===== src/rtl/float16_adder_arbiter.sv =====
// Round-robin share of one float16 adder (2-stage, no stall) among NUM_REQ requesters; sum returns ADD_LAT cycles after issue.
// Grant is combinational on req_valid; responses carry no backpressure and must be taken on the rsp_valid pulse.
module float16_adder_arbiter #(
    parameter int NUM_REQ   = 4,
    parameter int ADD_LAT   = 2,
    parameter int FLOAT_LEN = 16,
    parameter int CNT_W     = 16
) (
    input  logic                           clk,
    input  logic                           rst_n,
    input  logic                           en,
    input  logic [NUM_REQ-1:0]             req_valid,
    input  logic [NUM_REQ*FLOAT_LEN-1:0]   req_a,
    input  logic [NUM_REQ*FLOAT_LEN-1:0]   req_b,
    output logic [NUM_REQ-1:0]             req_ready,
    output logic [FLOAT_LEN-1:0]           add_a,
    output logic [FLOAT_LEN-1:0]           add_b,
    input  logic [FLOAT_LEN-1:0]           add_result,
    output logic [NUM_REQ-1:0]             rsp_valid,
    output logic [FLOAT_LEN-1:0]           rsp_data,
    output logic                           busy,
    output logic [CNT_W-1:0]               issue_cnt
);
    localparam int IDX_W = (NUM_REQ > 1) ? $clog2(NUM_REQ) : 1;

    logic [IDX_W-1:0] rr_ptr;
    logic             grant;
    logic [IDX_W-1:0] grant_idx;
    logic [ADD_LAT-1:0] tag_vld;
    logic [IDX_W-1:0]   tag_idx [ADD_LAT];

    // First valid requester at or after rr_ptr, wrapping modulo NUM_REQ
    always_comb begin
        int               j;
        logic [IDX_W-1:0] cand;
        grant     = 1'b0;
        grant_idx = '0;
        j         = 0;
        cand      = '0;
        if (en) begin
            for (int k = 0; k < NUM_REQ; k++) begin
                j = int'(rr_ptr) + k;
                if (j >= NUM_REQ) j = j - NUM_REQ;
                cand = IDX_W'(j);
                if (!grant && req_valid[cand]) begin
                    grant     = 1'b1;
                    grant_idx = cand;
                end
            end
        end
    end

    always_comb begin
        req_ready = '0;
        add_a     = '0;
        add_b     = '0;
        rsp_valid = '0;
        for (int i = 0; i < NUM_REQ; i++) begin
            if (grant && grant_idx == IDX_W'(i)) begin
                req_ready[i] = 1'b1;
                add_a        = req_a[i*FLOAT_LEN +: FLOAT_LEN];
                add_b        = req_b[i*FLOAT_LEN +: FLOAT_LEN];
            end
            if (tag_vld[ADD_LAT-1] && tag_idx[ADD_LAT-1] == IDX_W'(i)) begin
                rsp_valid[i] = 1'b1;
            end
        end
    end

    assign rsp_data = add_result;
    assign busy     = |tag_vld;

    always_ff @(posedge clk or negedge rst_n) begin
        if (!rst_n) begin
            rr_ptr    <= '0;
            issue_cnt <= '0;
        end else if (grant) begin
            rr_ptr    <= (grant_idx == IDX_W'(NUM_REQ - 1)) ? '0 : grant_idx + IDX_W'(1);
            issue_cnt <= issue_cnt + CNT_W'(1);
        end
    end

    // Tag pipeline mirrors the adder's register stages so the result is routed back to its owner
    always_ff @(posedge clk or negedge rst_n) begin
        if (!rst_n) begin
            tag_vld <= '0;
            for (int k = 0; k < ADD_LAT; k++) tag_idx[k] <= '0;
        end else begin
            tag_vld[0] <= grant;
            tag_idx[0] <= grant_idx;
            for (int k = 1; k < ADD_LAT; k++) begin
                tag_vld[k] <= tag_vld[k-1];
                tag_idx[k] <= tag_idx[k-1];
            end
        end
    end
endmodule


===== config.mk =====
export PLATFORM = ihp-sg13g2
export DESIGN_NAME = float16_adder_arbiter
export DESIGN_NICKNAME = d
export VERILOG_FILES = /design/src/rtl/float16_adder_arbiter.sv
export SDC_FILE = /design/constraint.sdc
export NUM_CORES = 1
export LEC_CHECK = 0
export BUFFER_PORTS_ARGS = -buffer_cell sg13g2_buf_1
export CAP_MARGIN = 25
export CORE_MARGIN = 24
export CORE_UTILIZATION = 30
export DETAILED_ROUTE_END_ITERATION = 7
export HOLD_SLACK_MARGIN = 0.02
export SLEW_MARGIN = 20
export SYNTH_ARGS = -nofsm -noshare
export SYNTH_HDL_FRONTEND = slang
export SYNTH_SLANG_ARGS = --single-unit

===== constraint.sdc =====
create_clock -name clk -period 1.9 [get_ports clk]
set_input_delay 0.38 -clock clk [delete_from_list [all_inputs] [get_ports clk]]
set_output_delay 0.38 -clock clk [all_outputs]
set_load 0.1 [all_outputs]

# Yosys cells after proc, flatten, opt, wreduce, memory -nomap -nowiden

Cells that the tools add are included.

Bitwise gates (word level): 0
Order comparisons: 8
Divide/modulo/power cells: 0
Multiply operators: 0
Shift-type cells: 0
Reduce and logical (&&, ||, !) cells: 17
Add/subtract/negate cells: 9
Multiplexer cells: 46
Equal/unequal tests: 6

Operators by type and width:

| cell                                                                                | number |
|---|---|
| 16-bit two-way mux                                                                  | 8 |
| 2-bit two-way mux                                                                   | 14 |
| 1-bit two-way mux                                                                   | 20 |
| 16-bit by 1-bit adder with 16-bit output, second input constant                     | 1 |
| 2-bit by 3-bit < comparator with 1-bit output, second input constant                | 4 |
| 1-bit logical AND                                                                   | 11 |
| 3-bit greater-or-equal comparator, second input constant                            | 3 |
| 1-bit binary-select mux with 2-bit select                                           | 4 |
| 2-bit == test, second input constant                                                | 4 |
| 2-bit by 1-bit subtractor with 2-bit output, second input constant                  | 4 |
| 2-bit by 2-bit adder with 3-bit output, second input constant                       | 2 |
| 2-bit by 1-bit == test with 1-bit output, second input constant                     | 2 |
| 2-bit zero test                                                                     | 2 |
| 2-bit by 1-bit adder with 3-bit output, second input constant                       | 1 |
| 2-bit by 3-bit greater-or-equal comparator with 1-bit output, second input constant | 1 |
| 1-bit zero test                                                                     | 3 |
| 2-bit by 1-bit adder with 2-bit output, second input constant                       | 1 |
| 2-bit OR reduction                                                                  | 1 |

Input port bits: 151
Bits in registers: 24
Memories: 0
Memory bits (read-only): 0
Word-level logic and storage cells: 91
Latch bits: 0
Output and inout bits: 73
Memory bits (writable): 0

# Depth between registers and ports, before layout

Gate-level depths: netlist of run 1.

Depth in word-level cells: 25
Depth in mapped cells: 7
Mapped depth without buffers: 5

# Worst setup path after synthesis of run 1

OpenSTA, ideal clock, no wires.

Path kind: input -> output
From: input port req_valid[3]
To: output port req_ready[0]
Required time: 1.520 ns
Path buffers: 3
Arrival time: 1.848 ns
Stages: 7
Slack: -0.328 ns
Path through: nand2b_1 -> o21ai_1 -> a221oi_1 -> buf_2 -> buf_16 -> buf_4 -> nor3_1

Word-level cells in the longest chain between the ends: 19
Elaborated cells on any way between the ends: 30
Those cells by class: mux: 22; reduce/logical: 8

RTL lines:

| item                                      | line | text |
|---|---|---|
| from (decl)                               | 12   | `input logic [NUM_REQ-1:0] req_valid,` |
| 1-bit binary-select mux with 2-bit select | 45   | `if (!grant && req_valid[cand]) begin` |
| 1-bit two-way mux (not written as such)   | 45   |  |
| 1-bit two-way mux                         | 45   |  |
| 1-bit two-way mux                         | 40   | `if (en) begin` |
| 1-bit zero test                           | 45   |  |
| 1-bit logical AND                         | 45   |  |
| 1-bit two-way mux                         | 45   |  |
| 1-bit two-way mux                         | 40   |  |
| [... 4 more ...]                          | --   |  |
| 1-bit zero test                           | 45   |  |
| 1-bit logical AND                         | 45   |  |
| 2-bit two-way mux *                       | 45   |  |
| 2-bit two-way mux *                       | 40   |  |
| via grant_idx[0]                          | 28   | `logic [IDX_W-1:0] grant_idx;` |
| 2-bit zero test *                         | 59   | `if (grant && grant_idx == IDX_W'(i)) begin` |
| 1-bit logical AND *                       | 59   |  |
| 1-bit two-way mux *                       | 59   |  |
| to (decl)                                 | 15   | `output logic [NUM_REQ-1:0] req_ready,` |

Mark *: on every way through the listed nets, which the timed path passes. The rest lies on a longest branch. The select of a mux whose other input is x is not followed.

# Worst setup path after layout of run 1

From: input port req_valid[2]
To: output port add_a[12]

Word-level cells in the longest chain between the ends: 22
Elaborated cells on any way between the ends: 39
Those cells by class: eq/ne: 3; mux: 25; reduce/logical: 11

RTL lines:

| item                                      | line | text |
|---|---|---|
| 1-bit binary-select mux with 2-bit select | 45   |  |
| 1-bit two-way mux (not written as such)   | 45   |  |
| 1-bit two-way mux                         | 45   |  |
| 1-bit two-way mux                         | 40   |  |
| 1-bit zero test                           | 45   |  |
| 1-bit logical AND                         | 45   |  |
| 1-bit two-way mux                         | 45   |  |
| 1-bit two-way mux                         | 40   |  |
| [... 4 more ...]                          | --   |  |
| 1-bit zero test                           | 45   |  |
| 1-bit logical AND                         | 45   |  |
| 2-bit two-way mux                         | 45   |  |
| 2-bit two-way mux                         | 40   |  |
| 2-bit zero test                           | 59   |  |
| 1-bit logical AND                         | 59   |  |
| 16-bit two-way mux (3 in a row)           | 59   |  |
| 16-bit two-way mux *                      | 59   |  |
| to (decl)                                 | 16   | `output logic [FLOAT_LEN-1:0] add_a,` |

Every way passes the cells marked *; elsewhere a longest branch is shown, timed or not. The select of a mux whose other input is x is not followed.

==> flow_summary_export.csv, run 1 <==
group,metric,value,unit
clock_network,cts_max_level,2,
clock_network,cts.sinks,24,
worst_setup_path,cp.required,1.52,ns
logic_synthesis,synth_top_area_frac,0.2929,
outcome,status,"complete, no violations",
worst_setup_path,slowest_delay,0.24,ns
worst_setup_path,timing.rr.start,"rr_ptr[1]$_DFFE_PN0P_",
hold_path,min_from,"tag_idx[3]$_DFF_PN0_",
pwr,powerDensity,526.0,nW/µm²
routing,post_drt_wl_per_cell,32.67,µm
routing,detail-route-antenna-nets,0,
worst_setup_path,cp-end-kind,"primary output",
worst_setup_path,path_cells,"buf_1 -> inv_1 -> o21ai_1 -> a221oi_1 -> buf_8 -> buf_16 -> mux4_1 -> buf_8",
timing,skew,0.006222,ns
timing,fanout_violations,0,
final_layout,final_cells,427,
place,dp.cells,420,
floorplanning,dieWidth,165.8,µm
logic_synthesis,synth_warnings,1,
floorplanning,io_pins,224,
worst_setup_path,critPathMostFrequentCell,"buf_8",
global_route,track_usage,0.06681,
floorplanning,taps,0,
worst_setup_path,crit_path_start_kind,"input pin",
global_route,grt_pass1_wl,20300,µm
routing,drc,0,
routing,drt-total-wl,13950,µm
place,hpwl,12550,µm
logic_synthesis,synth_area_leaders,"mux4_1 (29%), dfrbpq_1 (28%), and2_1 (15%), xnor2_1 (3.8%), buf_1 (3.3%)",
worst_setup_path,rrSetupSlack,0.77,ns
final_layout,n_antenna_cell,0,
worst_setup_path,critical_path.max_fanout,8,
logic_synthesis,ys_types,32,
floorplanning,start_util,0.3121,
routing,vias,2248,
routing,via_per_inst,5.265,
worst_setup_path,slowest_stage,"mux4_1",
clock_network,cts_buffers,5,
worst_setup_path,r2r_cells,6,
clock_network,postCtsHoldBufs,0,
global_route,grt_pass1_vias,2537,
floorplanning,die-height,165.8,µm
routing,wl_metal3,6318,µm
final_layout,design_area,6343,µm²
logic_synthesis,synth_top_area_cell,"mux4_1",
place,post-place-ws,-0.02824,ns
timing,finalSetupViolCount,0,
timing,period_needed,1.826,ns
final_layout,fin_nets,580,
logic_synthesis,synth_area,4162,µm²
routing,metal4_wirelength,186,µm
global_route,gr-total-overflow,0,
timing,fin_ws,0.07405,ns
clock_network,clkTransAtPathRegs,0.05,ns
worst_setup_path,cp-startpoint,"req_valid[2]",
timing,max_slew.worst_pin.slew,0.4324,ns
timing,rsz0062_at_grt,"false",
timing,slew_violations,0,
clock_network,cts.path.max_buffers,2,
clock_network,cts_tree,"built",
timing,period_share,0.9610,
worst_setup_path,critPathKind,"in -> out",
logic_synthesis,yosysMostFrequentCell,"and2_1",
worst_setup_path,cp-endpoint,"add_a[12]",
routing,metal2Wirelength,7446,µm
timing,fmax,547.7,MHz
run,max-cap-violations,0,
floorplanning,die_area,27490,µm²
pwr,p_leak,491.6,nW
logic_synthesis,synth_nets,382,
routing,top_layer,"Metal4",
place,port_buffers,191,
worst_setup_path,timing.rr.end,"rr_ptr[1]$_DFFE_PN0P_",
floorplanning,row_count,30,
worst_setup_path,critPathArrivalTime,1.45,ns
logic_synthesis,synth_flop_cell,"dfrbpq_1",
clock_network,root_buffer,"buf_4",
floorplanning,core-area,13340,µm²
logic_synthesis,yosysSeqAreaShare,0.2825,
place,gp_congestion,0.6110,
timing,hold_viol,0,
routing,first_pass_iters,4,
logic_synthesis,synth_common_cells,"and2_1 (69), mux4_1 (32), dfrbpq_1 (24)",
routing,drt-initial-drc-count,84,
timing,hold_ws,0.1914,ns
timing,slew_headroom,0.8276,
clock_network,clock_latency,0.19,ns
hold_path,min_path_type,"reg -> reg",
logic_synthesis,ys_ff_latch,24,
pwr,peakVddDrop,11430,µV
place,placed_cell_area,6140,µm²
global_route,antenna_found_initial,0,
final_layout,area_growth,52.40,%
logic_synthesis,syn-mean-instance-area,18.02,µm²
global_route,grt_start_max_net_pins,9,
final_layout,fillCellCount,793,
timing,finalSetupTns,0,ns
final_layout,drive_gt1_frac,0.1663,
pwr,power,3.336,mW
final_layout,final_util,0.4756,
logic_synthesis,syn_inst,231,
-- what timing repair did --
| action | in CTS | in global routing |
|---|---|---|
| setup buffers | 1 | 1 |
| resized for setup | 3 | 11 |
| pin swaps | 1 | 1 |
| setup endpoints to repair | 13 | 32 |
-- area by class of cell --
cell class                 count  area [µm²]  area share
clock buffer                   5       72.58     0.01144
inverter                       9       50.80    0.008009
multi-input combinational    166        2576      0.4062
sequential                    24        1176      0.1854
timing repair buffer         223        2468      0.3890
-- layer usage --
metal | vias up | global-route usage
Metal3 | 34 | 0.1075
Metal2 | 982 | 0.1649
Metal4 | 0 | 0.0009560
Metal5 | - | 0
Metal1 | 1232 | -
-- worst max-delay path, delay by kind of cell --
family / cells / cell delay [ns]
compound gates: 2 / 0.27
mux: 1 / 0.24
buf+inv: 5 / 0.54
-- cell usage in the layout, fill, tap and decap left out, drive strengths merged, types with 3 or more instances in the layout --
cell type	synthesis	final
inv	9	9
nor3	5	5
o21ai	4	4
mux4	32	32
and2	69	69
a21oi	3	3
xnor2	11	11
xor2	5	5
nand3	6	6
nor2	9	9
nor2b	3	3
buf	32	228
nand2	8	8
dfrbpq	24	24
-- flip-flops by register name, indices dropped and copies added, names as in the netlist --
| name | count |
|---|---|
| rr_ptr | 2 |
| issue_cnt | 16 |
| tag_idx | 4 |
| tag_vld | 2 |
-- cells by family (layout without fill, tap and decap cells) --
group,after synthesis,count (layout),synth area share
xor gates and xnor gates,16,16,0.05580
and+or+nand+nor,109,109,0.2411
AOI/OAI and AO/OA,8,8,0.02005
buffers and inverters,41,237,0.1029
DFF,24,24,0.2825
muxes,33,33,0.2977
-- power by group --
part           switching, mW  internal [mW]
clock                  0.105         0.0970
sequential            0.0681          0.824
combinational           1.33          0.912
-- worst min path at each step --
| stage | slack, ns | depth (start not counted) | to |
|---|---|---|---|
| floorplan | 0.18 | 0 | tag_idx[0]$_DFF_PN0_ |
| global placement | 0.18 | 0 | tag_idx[0]$_DFF_PN0_ |
| detailed placement | 0.19 | 0 | tag_idx[1]$_DFF_PN0_ |
| CTS | 0.19 | 0 | tag_idx[1]$_DFF_PN0_ |
| global route | 0.20 | 0 | tag_idx[1]$_DFF_PN0_ |
| finish | 0.19 | 0 | tag_idx[1]$_DFF_PN0_ |
Note: power is estimated with default switching activity, not from simulation.
==> run 2, diff against run 1 <==
--- a/config.mk
+++ b/config.mk
@@ -10,6 +10,7 @@
 export CORE_MARGIN = 24
 export CORE_UTILIZATION = 30
 export DETAILED_ROUTE_END_ITERATION = 7
+export GPL_TIMING_DRIVEN = 0
 export HOLD_SLACK_MARGIN = 0.02
 export SLEW_MARGIN = 20
 export SYNTH_ARGS = -nofsm -noshare
==> constraint.sdc (replaced) <==
create_clock -name clk -period 1.9 [get_ports clk]
set_input_delay 0.19 -clock clk [delete_from_list [all_inputs] [get_ports clk]]
set_output_delay 0.19 -clock clk [all_outputs]
set_load 0.1 [all_outputs]
==> flow_summary_export.csv, run 2 (synthesis gave the netlist of run 1 again) <==
group,metric,value,unit
timing,fin_ws,0.09892,ns
floorplanning,start_util,0.3121,
clock_network,clkTransAtPathRegs,0.05,ns
pwr,peakVddDrop,6659,µV
hold_path,whs_endpoint,"tag_idx[0]$_DFF_PN0_",
worst_setup_path,path_cells,"nand2_1 -> a21oi_1 -> a221oi_1 -> buf_2 -> buf_8 -> buf_8 -> buf_2 -> mux4_1 -> buf_2",
worst_setup_path,critPathTopFamily,"buffers and inverters",
clock_network,root_buffer,"buf_4",
timing,skew,0.005162,ns
global_route,grt_pass1_wl,20830,µm
global_route,track_usage,0.06877,
final_layout,area_growth,46.73,%
worst_setup_path,slowest_delay,0.27,ns
worst_setup_path,timing.rr.start,"rr_ptr[1]$_DFFE_PN0P_",
routing,vias,2349,
timing,hold_viol,0,
routing,detail-route-antenna-nets,0,
clock_network,clock_latency,0.19,ns
worst_setup_path,r2r_cells,8,
run,max-cap-violations,0,
final_layout,most-common-layout-cells,"buf_1 (208), and2_1 (69), mux4_1 (32)",
final_layout,largest_reg_flops,16,
place,post-place-ws,-0.5921,ns
routing,drt-total-wl,14720,µm
floorplanning,dieWidth,165.8,µm
floorplanning,core-area,13340,µm²
pwr,p_clk_frac,0.063,
timing,period_needed,1.801,ns
pwr,power,3.146,mW
worst_setup_path,cp.required,1.71,ns
global_route,grt_pass1_vias,2555,
routing,drt-initial-drc-count,108,
worst_setup_path,cp_num_buf_inv,5,
final_layout,fin_nets,614,
pwr,p_leak,487.8,nW
floorplanning,row_count,30,
timing,rsz0062_at_grt,"false",
clock_network,cts.path.max_buffers,2,
timing,fanout_violations,0,
worst_setup_path,cp-end-kind,"primary output",
global_route,antenna_found_initial,0,
worst_setup_path,crit_path_start_kind,"register",
timing,finalSetupTns,0,ns
clock_network,cts_buffers,5,
clock_network,cts_tree,"built",
clock_network,postCtsHoldBufs,0,
final_layout,n_antenna_cell,0,
floorplanning,io_pins,224,
timing,fmax,555.2,MHz
worst_setup_path,critPathKind,"reg -> out",
worst_setup_path,rrSetupSlack,0.79,ns
place,hpwl,13310,µm
floorplanning,die_area,27490,µm²
pwr,p_sw_frac,0.4847,
outcome,status,"complete, no violations",
routing,via_per_inst,5.095,
worst_setup_path,critPathArrivalTime,1.61,ns
worst_setup_path,critPathMostFrequentCell,"buf_2",
worst_setup_path,timing.rr.end,"rr_ptr[1]$_DFFE_PN0P_",
final_layout,drive_gt1_frac,0.1388,
place,gp_congestion,0.6327,
timing,finalSetupViolCount,0,
timing,max_slew.worst_pin.slew,0.4525,ns
routing,first_pass_iters,4,
clock_network,cts_max_level,2,
timing,slew_violations,0,
floorplanning,die-height,165.8,µm
worst_setup_path,slowest_stage,"mux4_1",
final_layout,largestRegisters,"issue_cnt (16), tag_idx (4)",
pwr,combPwrFrac,0.654,
pwr,powerDensity,515.1,nW/µm²
routing,post_drt_wl_per_cell,31.92,µm
hold_path,worstHoldPathCells,0,
pwr,p_seq_frac,0.283,
final_layout,final_cells,461,
place,port_buffers,206,
global_route,grt_start_max_net_pins,9,
global_route,gr-total-overflow,0,
hold_path,min_path_type,"reg -> reg",
pwr,intPower,1.621,mW
place,dp.cells,454,
final_layout,layout_commonest_cell,"buf_1",
hold_path,min_from,"tag_idx[2]$_DFF_PN0_",
timing,period_share,0.9479,
floorplanning,taps,0,
clock_network,cts.sinks,24,
pwr,p_sw,1.525,mW
timing,hold_ws,0.1972,ns
timing,slew_headroom,0.8195,
final_layout,regMostFlops,"issue_cnt",
worst_setup_path,critical_path.max_fanout,8,
routing,drc,0,
==> run 2: how the worst max path moves through the flow <==
stage | from | end | slack [ns] | cells past startpoint
CTS | rr_ptr[1]$_DFFE_PN0P_ | add_b[14] | 0.03 | 10
finish | rr_ptr[1]$_DFFE_PN0P_ | add_a[6] | 0.1 | 9
global placement | req_valid[0] | add_b[6] | 0.19 | 8
global route | rr_ptr[1]$_DFFE_PN0P_ | add_a[12] | 0.004 | 9
detailed placement | req_valid[1] | add_b[13] | -0.59 | 11
floorplan | req_valid[3] | req_ready[0] | 0.05 | 7
==> run 2: what timing repair did <==
action                     CTS  global route
setup buffers                1             1
setup endpoints to repair   31            24
gates resized for setup     46            15
==> run 2: through the flow <==
step | cell area [µm²] | utilization
after CTS | 6002 | 0.4501
after global placement | 5665 | 0.4248
final | 6107 | 0.4580
after floorplan | 4169 | -
after global routing | 6107 | 0.4580
after detailed placement | 5788 | 0.4340
==> run 2: worst register-to-register path, stage delays in order (launching register included) <==
cell and delay [ns]:
dfrbpq_2 0.21, nand2_1 0.04, a21oi_1 0.07, a221oi_1 0.16, buf_2 0.15, buf_16 0.09
buf_8 0.09, nor3_2 0.05, or3_1 0.14
==> run 2: layout make-up <==
class                   instances  area [µm²]
plain buffers                  32       377.4
clock buffers                   5       72.58
fillers                       829        7229
inverters                       9       50.80
multi-input cells             166        2566
flip-flops and latches         24        1178
repair buffers                225        1863
==> run 2: power groups by stage <==
| stage | logic (mW) | clock network [mW] | registers, mW |
|---|---|---|---|
| 2_1_floorplan | 1.36 | 0 | 1.14 |
| 3_3_place_gp | 1.91 | 0 | 0.893 |
| 3_5_place_dp | 1.95 | 0 | 0.900 |
| 4_1_cts | 2.02 | 0.204 | 0.894 |
| 5_1_grt | 2.14 | 0.222 | 0.905 |
| 6_report | 2.06 | 0.198 | 0.891 |
==> run 2: metal layers <==
metal / wire [µm] / part of all wire / global-route usage
Metal3: 6532 / 0.44 / 0.1099
Metal2: 7965 / 0.54 / 0.1708
Metal4: 217 / 0.015 / 0.0009560
Metal5: 0 / 0 / 0
